[src/rtl/axi4lite_cmd_master_if.sv]
// Bundles the command/response handshake and the AXI4-Lite channels of the command master.
// The master modport is the RTL view; the slave modport is the command source plus bus slave.
interface axi4lite_cmd_master_if #(
  parameter int ADDR_W = 32
) ();
  logic              cmd_valid;
  logic              cmd_ready;
  logic              cmd_rnw;
  logic [1:0]        cmd_size;
  logic [ADDR_W-1:0] cmd_addr;
  logic [31:0]       cmd_wdata;

  logic              rsp_valid;
  logic              rsp_ready;
  logic              rsp_status;
  logic [1:0]        rsp_resp;
  logic [31:0]       rsp_rdata;

  logic [ADDR_W-1:0] awaddr;
  logic [2:0]        awprot;
  logic              awvalid;
  logic              awready;
  logic [31:0]       wdata;
  logic [3:0]        wstrb;
  logic              wvalid;
  logic              wready;
  logic [1:0]        bresp;
  logic              bvalid;
  logic              bready;
  logic [ADDR_W-1:0] araddr;
  logic [2:0]        arprot;
  logic              arvalid;
  logic              arready;
  logic [31:0]       rdata;
  logic [1:0]        rresp;
  logic              rvalid;
  logic              rready;

  modport master (
    input  cmd_valid, cmd_rnw, cmd_size, cmd_addr, cmd_wdata, rsp_ready,
    input  awready, wready, bresp, bvalid, arready, rdata, rresp, rvalid,
    output cmd_ready, rsp_valid, rsp_status, rsp_resp, rsp_rdata,
    output awaddr, awprot, awvalid, wdata, wstrb, wvalid, bready,
    output araddr, arprot, arvalid, rready
  );

  modport slave (
    output cmd_valid, cmd_rnw, cmd_size, cmd_addr, cmd_wdata, rsp_ready,
    output awready, wready, bresp, bvalid, arready, rdata, rresp, rvalid,
    input  cmd_ready, rsp_valid, rsp_status, rsp_resp, rsp_rdata,
    input  awaddr, awprot, awvalid, wdata, wstrb, wvalid, bready,
    input  araddr, arprot, arvalid, rready
  );
endinterface

[src/rtl/axi4lite_cmd_master.sv]
// Single-outstanding AXI4-Lite master: runs one sized read/write command per response,
// aborting with TIMEOUT status if the slave does not finish within TIMEOUT_CYCLES.
module axi4lite_cmd_master #(
  parameter int ADDR_W         = 32,
  parameter int TIMEOUT_CYCLES = 256
) (
  input logic                  clk,
  input logic                  rst,
  axi4lite_cmd_master_if.master bus
);
  typedef enum logic [1:0] {SZ_BYTE, SZ_HALF, SZ_SINGLE, SZ_DOUBLE} size_e;
  typedef enum logic [2:0] {IDLE, WR_AW_W, WR_B, RD_AR, RD_R, RSP} state_e;

  localparam int TMR_W = (TIMEOUT_CYCLES > 1) ? $clog2(TIMEOUT_CYCLES) : 1;
  localparam logic [TMR_W-1:0] TMR_LAST = TMR_W'(TIMEOUT_CYCLES - 1);

  state_e            state_q, state_d;
  logic [TMR_W-1:0]  timer_q, timer_d;
  size_e             size_q, size_d;
  logic [1:0]        alo_q, alo_d;
  logic              awvalid_q, awvalid_d, wvalid_q, wvalid_d, bready_q, bready_d;
  logic              arvalid_q, arvalid_d, rready_q, rready_d;
  logic              rsp_valid_q, rsp_valid_d, rsp_status_q, rsp_status_d;
  logic [1:0]        rsp_resp_q, rsp_resp_d;
  logic [31:0]       rsp_rdata_q, rsp_rdata_d, wdata_q, wdata_d;
  logic [3:0]        wstrb_q, wstrb_d;
  logic [ADDR_W-1:0] awaddr_q, awaddr_d, araddr_q, araddr_d;

  logic aw_hs, w_hs, b_hs, ar_hs, r_hs, expire, abort;

  function automatic logic [31:0] extract(size_e sz, logic [1:0] a, logic [31:0] d);
    logic [31:0] shifted;
    shifted = d >> {a, 3'b000};
    case (sz)
      SZ_BYTE: return {24'b0, shifted[7:0]};
      SZ_HALF: return a[1] ? {16'b0, d[31:16]} : {16'b0, d[15:0]};
      default: return d;
    endcase
  endfunction

  assign aw_hs  = awvalid_q & bus.awready;
  assign w_hs   = wvalid_q & bus.wready;
  assign b_hs   = bready_q & bus.bvalid;
  assign ar_hs  = arvalid_q & bus.arready;
  assign r_hs   = rready_q & bus.rvalid;
  assign expire = (TIMEOUT_CYCLES != 0) && (timer_q == TMR_LAST);

  always_comb begin
    // NOTE: every next-state value defaults to its register so no path can infer a latch.
    state_d      = state_q;
    timer_d      = timer_q + TMR_W'(1);
    size_d       = size_q;
    alo_d        = alo_q;
    awvalid_d    = awvalid_q;
    wvalid_d     = wvalid_q;
    bready_d     = bready_q;
    arvalid_d    = arvalid_q;
    rready_d     = rready_q;
    rsp_valid_d  = rsp_valid_q;
    rsp_status_d = rsp_status_q;
    rsp_resp_d   = rsp_resp_q;
    rsp_rdata_d  = rsp_rdata_q;
    wdata_d      = wdata_q;
    wstrb_d      = wstrb_q;
    awaddr_d     = awaddr_q;
    araddr_d     = araddr_q;
    abort        = 1'b0;

    case (state_q)
      IDLE: begin
        timer_d = '0;
        if (bus.cmd_valid) begin
          size_d = size_e'(bus.cmd_size);
          alo_d  = bus.cmd_addr[1:0];
          if (bus.cmd_rnw) begin
            araddr_d  = bus.cmd_addr;
            arvalid_d = 1'b1;
            state_d   = RD_AR;
          end else begin
            awaddr_d  = bus.cmd_addr;
            awvalid_d = 1'b1;
            wvalid_d  = 1'b1;
            state_d   = WR_AW_W;
            case (size_e'(bus.cmd_size))
              SZ_BYTE: begin
                wstrb_d = 4'b0001 << bus.cmd_addr[1:0];
                wdata_d = {4{bus.cmd_wdata[7:0]}};
              end
              SZ_HALF: begin
                wstrb_d = bus.cmd_addr[1] ? 4'b1100 : 4'b0011;
                wdata_d = {2{bus.cmd_wdata[15:0]}};
              end
              default: begin
                wstrb_d = 4'b1111;
                wdata_d = bus.cmd_wdata;
              end
            endcase
          end
        end
      end
      WR_AW_W: begin
        if (aw_hs) awvalid_d = 1'b0;
        if (w_hs)  wvalid_d  = 1'b0;
        if (expire) begin
          abort = 1'b1;
        end else if ((!awvalid_q || aw_hs) && (!wvalid_q || w_hs)) begin
          bready_d = 1'b1;
          state_d  = WR_B;
        end
      end
      WR_B: begin
        if (b_hs) begin
          bready_d     = 1'b0;
          rsp_valid_d  = 1'b1;
          rsp_status_d = 1'b0;
          rsp_resp_d   = bus.bresp;
          rsp_rdata_d  = '0;
          state_d      = RSP;
        end else if (expire) begin
          abort = 1'b1;
        end
      end
      RD_AR: begin
        if (ar_hs) begin
          arvalid_d = 1'b0;
          rready_d  = 1'b1;
          state_d   = RD_R;
        end else if (expire) begin
          abort = 1'b1;
        end
      end
      RD_R: begin
        if (r_hs) begin
          rready_d     = 1'b0;
          rsp_valid_d  = 1'b1;
          rsp_status_d = 1'b0;
          rsp_resp_d   = bus.rresp;
          rsp_rdata_d  = extract(size_q, alo_q, bus.rdata);
          state_d      = RSP;
        end else if (expire) begin
          abort = 1'b1;
        end
      end
      RSP: begin
        if (bus.rsp_ready) begin
          rsp_valid_d = 1'b0;
          state_d     = IDLE;
        end
      end
      default: state_d = IDLE;
    endcase

    // Valids are withdrawn on timeout so a hung slave cannot stall the command source.
    if (abort) begin
      awvalid_d    = 1'b0;
      wvalid_d     = 1'b0;
      bready_d     = 1'b0;
      arvalid_d    = 1'b0;
      rready_d     = 1'b0;
      rsp_valid_d  = 1'b1;
      rsp_status_d = 1'b1;
      rsp_resp_d   = 2'b00;
      rsp_rdata_d  = '0;
      state_d      = RSP;
    end
  end

  always_ff @(posedge clk) begin
    // NOTE: the datapath registers are reset too, since they drive bus outputs that must read 0.
    if (rst) begin
      state_q      <= IDLE;
      timer_q      <= '0;
      size_q       <= SZ_BYTE;
      alo_q        <= '0;
      awvalid_q    <= 1'b0;
      wvalid_q     <= 1'b0;
      bready_q     <= 1'b0;
      arvalid_q    <= 1'b0;
      rready_q     <= 1'b0;
      rsp_valid_q  <= 1'b0;
      rsp_status_q <= 1'b0;
      rsp_resp_q   <= '0;
      rsp_rdata_q  <= '0;
      wdata_q      <= '0;
      wstrb_q      <= '0;
      awaddr_q     <= '0;
      araddr_q     <= '0;
    end else begin
      // NOTE: non-blocking so every register samples the pre-edge values of the others.
      state_q      <= state_d;
      timer_q      <= timer_d;
      size_q       <= size_d;
      alo_q        <= alo_d;
      awvalid_q    <= awvalid_d;
      wvalid_q     <= wvalid_d;
      bready_q     <= bready_d;
      arvalid_q    <= arvalid_d;
      rready_q     <= rready_d;
      rsp_valid_q  <= rsp_valid_d;
      rsp_status_q <= rsp_status_d;
      rsp_resp_q   <= rsp_resp_d;
      rsp_rdata_q  <= rsp_rdata_d;
      wdata_q      <= wdata_d;
      wstrb_q      <= wstrb_d;
      awaddr_q     <= awaddr_d;
      araddr_q     <= araddr_d;
    end
  end

  assign bus.cmd_ready  = (state_q == IDLE);
  assign bus.rsp_valid  = rsp_valid_q;
  assign bus.rsp_status = rsp_status_q;
  assign bus.rsp_resp   = rsp_resp_q;
  assign bus.rsp_rdata  = rsp_rdata_q;
  assign bus.awaddr     = awaddr_q;
  assign bus.awprot     = 3'b000;
  assign bus.awvalid    = awvalid_q;
  assign bus.wdata      = wdata_q;
  assign bus.wstrb      = wstrb_q;
  assign bus.wvalid     = wvalid_q;
  assign bus.bready     = bready_q;
  assign bus.araddr     = araddr_q;
  assign bus.arprot     = 3'b000;
  assign bus.arvalid    = arvalid_q;
  assign bus.rready     = rready_q;
endmodule

[src/flat_wrapper.sv]
// flat-port wrapper written by rule: the top's interface ports become plain ports
module axi4lite_cmd_master_flat 
#(
  parameter int ADDR_W         = 32,
  parameter int TIMEOUT_CYCLES = 256
)
  (clk, rst, bus_cmd_valid, bus_cmd_rnw, bus_cmd_size, bus_cmd_addr, bus_cmd_wdata, bus_rsp_ready, bus_awready, bus_wready, bus_bresp, bus_bvalid, bus_arready, bus_rdata, bus_rresp, bus_rvalid, bus_cmd_ready, bus_rsp_valid, bus_rsp_status, bus_rsp_resp, bus_rsp_rdata, bus_awaddr, bus_awprot, bus_awvalid, bus_wdata, bus_wstrb, bus_wvalid, bus_bready, bus_araddr, bus_arprot, bus_arvalid, bus_rready);
  axi4lite_cmd_master_if #(.ADDR_W(ADDR_W)) bus_i ();
  input logic clk;
  input logic rst;
  input wire logic [$bits(bus_i.cmd_valid)-1:0] bus_cmd_valid;
  input wire logic [$bits(bus_i.cmd_rnw)-1:0] bus_cmd_rnw;
  input wire logic [$bits(bus_i.cmd_size)-1:0] bus_cmd_size;
  input wire logic [$bits(bus_i.cmd_addr)-1:0] bus_cmd_addr;
  input wire logic [$bits(bus_i.cmd_wdata)-1:0] bus_cmd_wdata;
  input wire logic [$bits(bus_i.rsp_ready)-1:0] bus_rsp_ready;
  input wire logic [$bits(bus_i.awready)-1:0] bus_awready;
  input wire logic [$bits(bus_i.wready)-1:0] bus_wready;
  input wire logic [$bits(bus_i.bresp)-1:0] bus_bresp;
  input wire logic [$bits(bus_i.bvalid)-1:0] bus_bvalid;
  input wire logic [$bits(bus_i.arready)-1:0] bus_arready;
  input wire logic [$bits(bus_i.rdata)-1:0] bus_rdata;
  input wire logic [$bits(bus_i.rresp)-1:0] bus_rresp;
  input wire logic [$bits(bus_i.rvalid)-1:0] bus_rvalid;
  output wire logic [$bits(bus_i.cmd_ready)-1:0] bus_cmd_ready;
  output wire logic [$bits(bus_i.rsp_valid)-1:0] bus_rsp_valid;
  output wire logic [$bits(bus_i.rsp_status)-1:0] bus_rsp_status;
  output wire logic [$bits(bus_i.rsp_resp)-1:0] bus_rsp_resp;
  output wire logic [$bits(bus_i.rsp_rdata)-1:0] bus_rsp_rdata;
  output wire logic [$bits(bus_i.awaddr)-1:0] bus_awaddr;
  output wire logic [$bits(bus_i.awprot)-1:0] bus_awprot;
  output wire logic [$bits(bus_i.awvalid)-1:0] bus_awvalid;
  output wire logic [$bits(bus_i.wdata)-1:0] bus_wdata;
  output wire logic [$bits(bus_i.wstrb)-1:0] bus_wstrb;
  output wire logic [$bits(bus_i.wvalid)-1:0] bus_wvalid;
  output wire logic [$bits(bus_i.bready)-1:0] bus_bready;
  output wire logic [$bits(bus_i.araddr)-1:0] bus_araddr;
  output wire logic [$bits(bus_i.arprot)-1:0] bus_arprot;
  output wire logic [$bits(bus_i.arvalid)-1:0] bus_arvalid;
  output wire logic [$bits(bus_i.rready)-1:0] bus_rready;
  assign bus_i.cmd_valid = bus_cmd_valid;
  assign bus_i.cmd_rnw = bus_cmd_rnw;
  assign bus_i.cmd_size = bus_cmd_size;
  assign bus_i.cmd_addr = bus_cmd_addr;
  assign bus_i.cmd_wdata = bus_cmd_wdata;
  assign bus_i.rsp_ready = bus_rsp_ready;
  assign bus_i.awready = bus_awready;
  assign bus_i.wready = bus_wready;
  assign bus_i.bresp = bus_bresp;
  assign bus_i.bvalid = bus_bvalid;
  assign bus_i.arready = bus_arready;
  assign bus_i.rdata = bus_rdata;
  assign bus_i.rresp = bus_rresp;
  assign bus_i.rvalid = bus_rvalid;
  assign bus_cmd_ready = bus_i.cmd_ready;
  assign bus_rsp_valid = bus_i.rsp_valid;
  assign bus_rsp_status = bus_i.rsp_status;
  assign bus_rsp_resp = bus_i.rsp_resp;
  assign bus_rsp_rdata = bus_i.rsp_rdata;
  assign bus_awaddr = bus_i.awaddr;
  assign bus_awprot = bus_i.awprot;
  assign bus_awvalid = bus_i.awvalid;
  assign bus_wdata = bus_i.wdata;
  assign bus_wstrb = bus_i.wstrb;
  assign bus_wvalid = bus_i.wvalid;
  assign bus_bready = bus_i.bready;
  assign bus_araddr = bus_i.araddr;
  assign bus_arprot = bus_i.arprot;
  assign bus_arvalid = bus_i.arvalid;
  assign bus_rready = bus_i.rready;
  axi4lite_cmd_master #(.ADDR_W(ADDR_W), .TIMEOUT_CYCLES(TIMEOUT_CYCLES)) u_core (.clk(clk), .rst(rst), .bus(bus_i));
endmodule
[config.mk]
export PLATFORM = ihp-sg13g2
export DESIGN_NAME = axi4lite_cmd_master_flat
export DESIGN_NICKNAME = d
export VERILOG_FILES = /design/src/rtl/axi4lite_cmd_master_if.sv /design/src/rtl/axi4lite_cmd_master.sv /design/src/flat_wrapper.sv
export SDC_FILE = /design/constraint.sdc
export NUM_CORES = 1
export LEC_CHECK = 0
export BUFFER_PORTS_ARGS = -buffer_cell sg13g2_buf_2
export CAP_MARGIN = 20
export CORE_ASPECT_RATIO = 1.5
export CORE_MARGIN = 35
export CORE_UTILIZATION = 53
export CTS_CLUSTER_SIZE = 7
export DETAILED_ROUTE_END_ITERATION = 10
export PLACE_DENSITY_LB_ADDON = 0.1
export SYNTH_ARGS = -nofsm -noshare
export SYNTH_HDL_FRONTEND = slang
export SYNTH_SLANG_ARGS = --single-unit
export TNS_END_PERCENT = 1
[constraint.sdc]
create_clock -name clk -period 1.25 [get_ports clk]
set_input_delay 0.25 -clock clk [delete_from_list [all_inputs] [get_ports clk]]
set_output_delay 0.25 -clock clk [all_outputs]
set_load 0.01 [all_outputs]
Word level (Yosys, flattened, before mapping):

Index checks and enable logic that the tools add are counted.

* word-level logic and storage cells: 133
* bits of input ports: 112
* output and inout bits: 148
* register bits after elaboration: 156

* muxes and demuxes: 50
* reductions and logical operators: 30
* equal/unequal tests: 26
* bitwise logic cells: 6
* shifts and indexed selects: 2
* add/sub/neg operators: 1

Operators by type and width (number)
* $pmux W32 S2: 3
* $mux W32: 2
* $shr A32 B5 Y8: 1
* $mux W3: 8
* $mux W1: 21
* $reduce_and A4 Y1: 5
* $pmux W3 S6: 1
* $mux W16: 1
* $reduce_and A3 Y1: 5
* $reduce_and A7 Y1: 2
* $ne A2 B1 Y1 const B: 6
* $ne A3 B1 Y1 const B: 4
* $pmux W1 S2: 6
* $ne A2 B2 Y1 const B: 5
* $reduce_bool A2 Y1: 5
* $add A8 B1 Y8 const B: 1
* $eq A8 B8 Y1 const B: 1
* $pmux W4 S2: 1
* $eq A3 B2 Y1 const B: 2
* $eq A3 B3 Y1 const B: 2
* $mux W2: 3
* $ne A3 B2 Y1 const B: 2
* $and A1 B1 Y1: 5
* $eq A2 B1 Y1 const B: 2
* other kinds (17): 21

Logic depth before layout (Yosys ltp):

Gate-level depths: netlist of run 1.

* word-level depth: 7
* mapped depth: 9
* depth with buffers taken out: 5

Worst setup path after synthesis of run 1:

Ideal clock, no wire load.

* path kind: flip-flop to flip-flop
* start: register u_core.state_q[1]
* end: register u_core.awaddr_q[18], in the netlist u_core.bus.awaddr[18]
* cell stages (with the launch flop): 10
* buffers on the path: 4
* arrival: 1.031 ns
* slack: 0.090 ns
* period minus slack after synthesis: 1.160 ns
* data required time: 1.122 ns
* library setup time: 0.128 ns
* cells stage by stage: dfrbpq_1 -> buf_8 -> nor3_2 -> buf_8 -> nand2_2 -> nor2_2 -> buf_8 -> buf_16 -> nand2_2 -> a21oi_2

* cells in the longest elaborated chain, start to end: 2

RTL lines
* from (decl): RTL line axi4lite_cmd_master.sv:17 `state_e state_q, state_d;`
* from (signal assigned): RTL line axi4lite_cmd_master.sv:190 `state_q <= state_d;`
* $logic_not A3 Y1
* via bus_cmd_ready: RTL line flat_wrapper.sv:25 `output wire logic [$bits(bus_i.cmd_ready)-1:0] bus_cmd_ready;`
* $reduce_and A3 Y1 (no line)
* to (signal assigned): RTL line axi4lite_cmd_master.sv:205 `awaddr_q <= awaddr_d;`
* to (decl): RTL line axi4lite_cmd_master.sv:27 `logic [ADDR_W-1:0] awaddr_q, awaddr_d, araddr_q, araddr_d;`

The timed path passes the listed nets, and every way through them passes these cells.
A chain may end at the register's enable or synchronous reset.

Worst setup path after layout of run 1:

* start: register u_core.state_q[1]
* end: register u_core.state_q[0]

* cells in the longest elaborated chain, start to end: 4
* elaborated cells on any way between the ends: 17
* those cells by class: 12 x eq/ne; 3 x mux; 2 x reduce/logical

RTL lines
* $eq A3 B3 Y1, or another cell as far along: RTL line axi4lite_cmd_master.sv:69 `case (state_q)`
* $pmux W1 S4: RTL line axi4lite_cmd_master.sv:69
* $ne A3 B1 Y1 (no line), or another cell as far along
* $reduce_and A7 Y1 (no line)

Several ways; a longest one is shown, not always the timed one.

==> impl_metrics.json, run 1 <==
{
  "finalCoreUtilization_pct": 74.0,
  "routed_wl_um": 41600,
  "synth_warnings": 1,
  "dp_hpwl_um": 34200,
  "drt_first_pass_iters": 5,
  "synthTopCellsByCount": "181 x nand2_1, 156 x dfrbpq_1, 96 x a21oi_1, 81 x nor2_1",
  "cp-start-kind": "flop",
  "place_ws_ns": -0.00926,
  "place_area_mm2": 0.0185,
  "finalSetupViolCount": 0,
  "worst_ir_drop_vdd_mv": 25.6,
  "io_buffer_count": 253,
  "clockBufferDepth": 3,
  "critPathMaxFanout": 8,
  "endpoint_kind": "flop",
  "drive_gt1_share_pct": 31.4,
  "clk_latency_ns": 0.37,
  "cts_root_buffer": "buf_8",
  "area_growth_syn_to_layout_pct": 36.5,
  "dp.cells": 1353,
  "nets": 1519,
  "min_path_cells": 3,
  "clkSinkCount": 156,
  "grt_max_degree": 17,
  "slew_viol_final": 0,
  "required_ns": 1.48,
  "fin_setup_tns_ns": 0,
  "postCtsHoldBufs": 0,
  "fin_area_mm2": 0.0202,
  "grt_most_used_layer": "Metal2",
  "core_area_mm2": 0.0273,
  "power_density_mw_per_mm2": 844,
  "synth.cell_area_mm2": 0.0148,
  "hold_path_class": "input port to flop",
  "cellLeakagePower_nw": 571,
  "fmax_mhz": 813,
  "layout.cells.non_filler": 1409,
  "synthTopCellsByArea": "dfrbpq_1 52%, nand2_1 8.9%, a21oi_1 5.9%, mux2_1 5.3%, nor2_1 4.0%",
  "die_area_mm2": 0.0567,
  "viasPerCell": 5.41,
  "grt_pass1_wl_um": 59200,
  "fp.dieH_um": 275,
  "violations": "max-fanout violations",
  "r2r-start": "u_core.state_q[1]$_SDFFE_PP0P_",
  "yosysSeqAreaShare_pct": 51.6,
  "fin_worst_skew_ns": 0.00707,
  "grtUsagemetal2_pct": 24.1,
  "maxCapViolations": 0,
  "synth_largest_area_cell": "dfrbpq_1",
  "hp-start": "bus_cmd_addr[30]",
  "fin_crit_ns": 1.23,
  "ys.flop_type": "dfrbpq_1",
  "r2r_cells": 6,
  "n_antenna_cell": 0,
  "floorplan.initialDensity_pct": 54.2,
  "ys_types": 35,
  "antenna_found_initial": 0,
  "hold_viol_final": 0,
  "track_usage_pct": 9.50,
  "worst-setup-path-type": "flop to flop",
  "place_congestion": 0.562,
  "synth_seq_cells": 156,
  "syn-instance-count": 886,
  "rows": 53,
  "hold_path_end": "u_core.bus.awaddr[30]$_SDFFE_PP0P_",
  "drcViolationCount": 0,
  "slew_headroom_pct": 86.5,
  "postRouteAntennaNets": 0,
  "drv_fanout": 1,
  "status": "finished, violations left",
  "post-route-period-util_pct": 98.4,
  "cts_made_buffers": 49,
  "wl_per_cell_um": 29.5,
  "use_metal4_pct": 0.910,
  "hold_ws_ns": 0.0567,
  "r2r_end": "u_core.state_q[0]$_SDFFE_PP0P_",
  "h-tree-depth": 5,
  "die_width_um": 206,
  "cts_tree": "done",
  "nWellTaps": 0,
  "routed-wl-metal3_um": 17200,
  "rsz0062_at_grt": "yes",
  "use_metal3_pct": 14.0,
  "synth.top_cell.area_share_pct": 51.6,
  "tightest_slew_ns": 0.339,
  "worstPathArrival_ns": 1.46,
  "synth_most_common_cell": "nand2_1",
  "vias": 7629,
  "grt_pass1_vias": 7727,
  "p_total_mw": 17.0,
  "clkTransAtPathRegs_ns": 0.03,
  "gr-total-overflow": 0,
  "io-pin-count": 260,
  "rrSetupSlack_ns": 0.02,
  "avgSynthCellArea_um2": 16.7,
  "drt_iter0_drc": 520,
  "wl_metal4_um": 2400,
  "layout_setup_ws_ns": 0.0200,
  "metal2Wirelength_um": 22000
}
-- what timing repair did --
action,4_1_cts,5_1_grt
endpoints found under the setup margin,9,82
setup buffers,2,1
pin swaps,1,8
hold endpoints to repair,0,0
resized for setup,5,24
-- layer usage --
layer   part of all wire [%]  up-vias
Metal1                     -     3930
Metal3                    41      246
Metal4                   5.8        0
Metal5                     0        -
Metal2                    53     3453
-- cells by family (layout without fill, tap and decap cells) --
| family | count (synthesis) | in the layout | share of synthesized area [%] |
|---|---|---|---|
| multiplexers | 43 | 43 | 5.27 |
| buffers and inverters | 102 | 465 | 7.37 |
| other | 2 | 162 | 0.0981 |
| AND/OR/NAND/NOR | 416 | 416 | 23.6 |
| flip-flops | 156 | 156 | 51.6 |
| AO/OA/AOI/OAI | 160 | 160 | 11.4 |
| XOR/XNOR | 7 | 7 | 0.686 |
-- state kept, by name, indices dropped and copies added, names as in the netlist --
register and flops:
u_core.state_q 3, u_core.bus.wdata 32, u_core.bus.rsp_resp 2, u_core.bus.rready 1
u_core.bus.rsp_rdata 32, u_core.bus.wstrb 4, u_core.bus.bready 1, u_core.bus.rsp_status 1
u_core.bus.awaddr 32, u_core.bus.wvalid 1, u_core.bus.araddr 32, u_core.bus.rsp_valid 1
u_core.bus.awvalid 1, u_core.alo_q 2, u_core.bus.arvalid 1, u_core.size_q 2
u_core.timer_q 8
-- power breakdown --
group | switching, mW | internal [mW]
sequential | 0.270 | 7.66
combinational | 1.92 | 1.64
clock | 1.75 | 3.80
-- how the worst max path moves through the flow --
stage / to / startpoint / cells after the start
after floorplan: u_core.bus.awaddr[18]$_SDFFE_PP0P_ / u_core.state_q[1]$_SDFFE_PP0P_ / 9
after global routing: u_core.bus.rsp_rdata[13]$_SDFFE_PP0P_ / u_core.state_q[1]$_SDFFE_PP0P_ / 8
final: u_core.state_q[0]$_SDFFE_PP0P_ / u_core.state_q[1]$_SDFFE_PP0P_ / 6
after global placement: u_core.bus.rsp_rdata[15]$_SDFFE_PP0P_ / bus_arready / 8
after CTS: bus_cmd_ready / u_core.state_q[1]$_SDFFE_PP0P_ / 3
after detailed placement: u_core.bus.rsp_rdata[15]$_SDFFE_PP0P_ / bus_arready / 8
-- placed cells by master (no fill, tap or decap), drive strengths merged --
master	synthesis	final
nor2	87	87
nand4	4	4
nand3b	11	11
a21oi	124	124
or4	1	1
xor2	4	4
or3	9	9
a221oi	13	13
a21o	3	3
or2	10	10
and2	13	13
tiehi	1	156
nand2b	7	7
buf	75	434
dfrbpq	156	156
nand2	210	210
nor2b	15	15
mux2	43	43
nor3	35	35
xnor2	3	3
nand3	11	11
inv	27	31
and4	1	1
o21ai	20	20
tielo	1	6
and3	2	2
-- final cells by class --
cell class | count | area (µm²)
tie | 162 | 1180
clock buffer | 49 | 1500
sequential | 156 | 7650
inverter | 27 | 147
fill | 1303 | 7110
timing repair buffer | 385 | 3620
multi-input combinational | 626 | 6090
clock inverter | 4 | 21.8
-- critical path: stages (launching register included) --
cell      delay (ns)
dfrbpq_2        0.24
buf_2           0.15
or3_1           0.12
o21ai_1         0.05
a221oi_1        0.23
mux2_1          0.21
a21oi_1         0.09
Power figures use the tool's default switching activity.
==> inputs of run 2 (changes only) <==
- CORE_UTILIZATION: 53 -> 54
- CTS_BUF_LIST: default -> sg13g2_buf_4 sg13g2_buf_8
==> run 2 against run 1 <==
Effect of this change: the run ends with max-fanout violations, negative setup slack unresolved; combinational power grew 5%; wire length shrank 2.6%; flip-flop and latch count is the same; clock power shrank 20%; global-route usage shrank 0.17 points; hold slack gained 0.062 ns; critical path type unchanged.
==> impl_metrics.json, run 2 (same netlist as run 1, synthesis figures left out) <==
{
  "cp.buffers_inverters": 3,
  "floorplan.initialDensity_pct": 55.8,
  "drt_first_pass_iters": 5,
  "cellLeakagePower_nw": 530,
  "finalSetupViolCount": 5,
  "hold_path_class": "input port to flop",
  "hold_viol_final": 0,
  "maxCapViolations": 0,
  "violations": "max-fanout violations, negative setup slack",
  "clkTransAtPathRegs_ns": 0.03,
  "grt_max_degree": 17,
  "gr-total-overflow": 0,
  "worstPathArrival_ns": 1.45,
  "postCtsHoldBufs": 0,
  "nWellTaps": 0,
  "status": "finished, violations left",
  "drv_fanout": 1,
  "antenna_found_initial": 0,
  "fin_worst_skew_ns": 0.0124,
  "nets": 1523,
  "place_congestion": 0.561,
  "drive_gt1_share_pct": 31.4,
  "io-pin-count": 260,
  "cts_root_buffer": "buf_8",
  "postRouteAntennaNets": 0,
  "cp-start-kind": "flop",
  "fin_crit_ns": 1.28,
  "core_area_mm2": 0.0265,
  "critical-path-top-delay-family": "simple AND/OR/NAND/NOR gates",
  "fp.dieH_um": 273,
  "cts_tree": "done",
  "fin_area_mm2": 0.0201,
  "final_cell_mix": "272 x buf_2, 181 x nand2_1, 156 x tiehi, 153 x dfrbpq_1, 94 x a21oi_1",
  "p_total_mw": 16.1,
  "crit_path_max_incr_delay_ns": 0.23,
  "tightest_slew_ns": 0.335,
  "clkSinkCount": 156,
  "viasPerCell": 5.42,
  "grt_pass1_wl_um": 57500,
  "cp_slowest_cell": "dfrbpq_1",
  "fin_setup_tns_ns": -0.0986,
  "track_usage_pct": 9.33,
  "power_density_mw_per_mm2": 800,
  "drt_iter0_drc": 493,
  "die_width_um": 205,
  "place_area_mm2": 0.0187,
  "area_growth_syn_to_layout_pct": 36.1,
  "layout_commonest_cell": "buf_2",
  "dp_hpwl_um": 33500,
  "slew_viol_final": 0,
  "worst-setup-path-type": "flop to flop",
  "drcViolationCount": 0,
  "vias": 7653,
  "clk_latency_ns": 0.31,
  "rsz0062_at_grt": "yes",
  "fmax_mhz": 780,
  "routed_wl_um": 40600,
  "cts_made_buffers": 49,
  "post-route-period-util_pct": 103,
  "io_buffer_count": 253,
  "slew_headroom_pct": 86.7,
  "clockBufferDepth": 3,
  "worst_ir_drop_vdd_mv": 15.6,
  "die_area_mm2": 0.0560,
  "crit_path_cell_trace": "nand3b_1 > o21ai_1 > nand3b_1 > buf_8 > buf_8 > buf_1 > nor2b_1 > nor3_2",
  "hold_ws_ns": 0.119,
  "critPathMaxFanout": 8,
  "wl_per_cell_um": 28.7,
  "endpoint_kind": "flop",
  "required_ns": 1.41,
  "n_antenna_cell": 0,
  "h-tree-depth": 5,
  "grt_pass1_vias": 7726,
  "layout_setup_ws_ns": -0.0322,
  "rows": 52
}
[run 2: cell types whose count changed in the layout (fill, tap and decap cells not counted), moves of 3 or more]
cell	delta
buf_16	-15
buf_1	+6
nor3_1	-3
nor3_2	+3
buf_2	-15
buf_8	+31
buf_4	-3
[run 2: final cells by class]
cell class | count | area [µm²]
Timing Repair Buffer | 389 | 3880
Multi-Input combinational cell | 626 | 6110
Sequential cell | 156 | 7650
Clock inverter | 4 | 21.8
Tie cell | 162 | 1180
Fill cell | 1230 | 6370
Clock buffer | 49 | 1160
Inverter | 27 | 147
[run 2: power by group]
| part | total [mW] | switching, mW | internal [mW] |
|---|---|---|---|
| sequential | 7.93 | 0.267 | 7.66 |
| clock | 4.43 | 1.55 | 2.87 |
| combinational | 3.74 | 1.98 | 1.77 |
[run 2: metrics by stage]
step | instances | utilization [%] | setup slack (ns)
floorplan | 1046 | - | 0.0903
global placement | 1351 | 70.6 | 0.00298
detailed placement | 1351 | 70.6 | -0.0812
CTS | 1405 | 75.1 | 0.00272
global route | 1413 | 76.0 | -0.124
finish | 1413 | 76.0 | -0.0322
[run 2: final timing paths]
check             cells past startpoint                                    end  slack (ns)                                 start
setup / recovery                      8  u_core.bus.rsp_rdata[11]$_SDFFE_PP0P_       -0.03        u_core.bus.rready$_SDFFE_PP0P_
hold / removal                        2      u_core.bus.rsp_valid$_SDFFE_PP0P_        0.12                         bus_rsp_ready
setup reg to reg                      8  u_core.bus.rsp_rdata[11]$_SDFFE_PP0P_       -0.03        u_core.bus.rready$_SDFFE_PP0P_
hold reg to reg                       2   u_core.bus.rsp_rdata[6]$_SDFFE_PP0P_        0.29  u_core.bus.rsp_rdata[6]$_SDFFE_PP0P_
[run 2: repair_timing]
item                       CTS  global route
setup buffers                1             9
pin swaps                    2             9
resized for setup            5            22
setup endpoints to repair   35            55
[run 2: metal layers]
| metal | global-route usage [%] | vias to the layer above | routed length (µm) |
|---|---|---|---|
| Metal4 | 0.352 | 9 | 1760 |
| Metal1 | - | 3935 | - |
| Metal3 | 14.0 | 249 | 17200 |
| Metal5 | 0 | - | 55 |
| Metal2 | 24.0 | 3460 | 21500 |
==> inputs of run 3 (changes only) <==
- REMOVE_ABC_BUFFERS: default -> 1
==> run 3 against run 2 <==
Effect of this change: the run ends with max-fanout violations unresolved; flip-flop and latch count unchanged; critical path depth down 2; combinational power decreased by 5%; utilization shrank 0.73 points.
==> impl_metrics.json, run 3 (same netlist as run 1, synthesis figures left out) <==
{
  "clkSinkCount": 156,
  "grt_pass1_wl_um": 56700,
  "tightest_slew_ns": 0.242,
  "floorplan.initialDensity_pct": 55.8,
  "cellLeakagePower_nw": 533,
  "drcViolationCount": 0,
  "io-pin-count": 260,
  "place_area_mm2": 0.0186,
  "clkTransAtPathRegs_ns": 0.03,
  "fin_worst_skew_ns": 0.00704,
  "place_congestion": 0.563,
  "cts_made_buffers": 49,
  "worstPathArrival_ns": 1.37,
  "layout.cells.non_filler": 1412,
  "post-route-period-util_pct": 95.8,
  "cp-start-kind": "flop",
  "area_growth_syn_to_layout_pct": 34.8,
  "hold_ws_ns": 0.123,
  "h-tree-depth": 5,
  "slew_headroom_pct": 90.3,
  "drv_fanout": 1,
  "postRouteAntennaNets": 0,
  "p_total_mw": 15.9,
  "crit_path_cell_trace": "buf_2 > nor2_1 > and2_2 > a221oi_1 > mux2_1 > a21oi_2",
  "endpoint_kind": "flop",
  "postCtsHoldBufs": 0,
  "min_path_cells": 3,
  "n_antenna_cell": 0,
  "r2r-start": "u_core.state_q[2]$_SDFFE_PP0P_",
  "hold_viol_final": 0,
  "fmax_mhz": 835,
  "final_cell_mix": "276 x buf_2, 181 x nand2_1, 156 x tiehi, 149 x dfrbpq_1, 95 x a21oi_1",
  "die_width_um": 205,
  "rows": 52,
  "hold_path_class": "input port to flop",
  "grt_max_degree": 17,
  "fin_setup_tns_ns": 0,
  "layout_commonest_cell": "buf_2",
  "cts_tree": "done",
  "dp.cells": 1347,
  "crit_path_max_incr_delay_ns": 0.24,
  "die_area_mm2": 0.0560,
  "r2r_cells": 6,
  "hp-start": "bus_cmd_addr[27]",
  "worst_ir_drop_vdd_mv": 17.3,
  "finalSetupViolCount": 0,
  "layout_setup_ws_ns": 0.0525,
  "clockBufferDepth": 3,
  "rrSetupSlack_ns": 0.05,
  "track_usage_pct": 9.16,
  "viasPerCell": 5.33,
  "grt_pass1_vias": 7589,
  "r2r_end": "u_core.state_q[0]$_SDFFE_PP0P_",
  "fin_crit_ns": 1.20,
  "fin_area_mm2": 0.0199,
  "vias": 7521,
  "critPathMaxFanout": 8,
  "drive_gt1_share_pct": 30.7,
  "clk_latency_ns": 0.30,
  "io_buffer_count": 253,
  "violations": "max-fanout violations",
  "routed_wl_um": 39300,
  "worst-setup-path-type": "flop to flop",
  "maxCapViolations": 0,
  "nets": 1522,
  "place_ws_ns": -0.0212,
  "critical-path-top-delay-family": "compound AO/OA/AOI/OAI gates",
  "power_density_mw_per_mm2": 796,
  "drt_first_pass_iters": 5,
  "core_area_mm2": 0.0265,
  "cp.buffers_inverters": 1,
  "cp_slowest_cell": "a221oi_1",
  "finalCoreUtilization_pct": 75.2,
  "status": "finished, violations left",
  "hold_path_end": "u_core.bus.awaddr[27]$_SDFFE_PP0P_",
  "dp_hpwl_um": 32600,
  "antenna_found_initial": 0,
  "cts_root_buffer": "buf_8",
  "wl_per_cell_um": 27.9,
  "required_ns": 1.42,
  "fp.dieH_um": 273,
  "rsz0062_at_grt": "yes",
  "drt_iter0_drc": 389,
  "slew_viol_final": 0,
  "gr-total-overflow": 0,
  "nWellTaps": 0
}
[run 3: cell types whose count changed in the layout (fill, tap and decap cells not counted), sizes merged]
cell	previous run	this run
buf	438	437
[run 3: worst max path at each step]
| stage | start | to | cells past startpoint |
|---|---|---|---|
| floorplan | u_core.state_q[0]$_SDFFE_PP0P_ | u_core.bus.wstrb[2]$_SDFFE_PP0P_ | 4 |
| global placement | bus_arready | u_core.state_q[0]$_SDFFE_PP0P_ | 7 |
| detailed placement | u_core.state_q[2]$_SDFFE_PP0P_ | u_core.bus.rsp_rdata[9]$_SDFFE_PP0P_ | 7 |
| CTS | u_core.state_q[1]$_SDFFE_PP0P_ | u_core.bus.rsp_rdata[1]$_SDFFE_PP0P_ | 7 |
| global route | u_core.bus.arvalid$_SDFFE_PP0P_ | u_core.bus.rsp_rdata[12]$_SDFFE_PP0P_ | 7 |
| finish | u_core.state_q[2]$_SDFFE_PP0P_ | u_core.state_q[0]$_SDFFE_PP0P_ | 6 |
[run 3: worst min-delay path, delay by kind of cell]
kind | cells | cell delay (ns)
compound gates | 1 | 0.04
buf+inv | 1 | 0.07
simple gates | 1 | 0.03
[run 3: timing repair]
| item | CTS | global route |
|---|---|---|
| setup buffers | 1 | 11 |
| gates cloned | 0 | 0 |
| gates resized for setup | 5 | 20 |
| setup endpoints to repair | 22 | 64 |
| pin swaps | 3 | 11 |
[run 3: cell type report]
| cell class | instances | area [µm²] |
|---|---|---|
| Multi-Input combinational cell | 626 | 6070 |
| Inverter | 27 | 147 |
| Clock buffer | 49 | 1160 |
| Clock inverter | 4 | 21.8 |
| Fill cell | 1242 | 6560 |
| Tie cell | 162 | 1180 |
| Timing Repair Buffer | 388 | 3720 |
| Sequential cell | 156 | 7650 |
[run 3: routing by layer]
layer,part of all wire (%),global-route usage [%],wire [µm]
Metal5,0,0,0
Metal2,52,22.9,20400
Metal4,4.2,0.321,1640
Metal3,44,14.3,17300
[run 3: report_power, final]
group	switching [mW]	internal, mW
Clock	1.53	2.87
Combinational	1.90	1.68
Sequential	0.251	7.66
Total	3.67	12.2
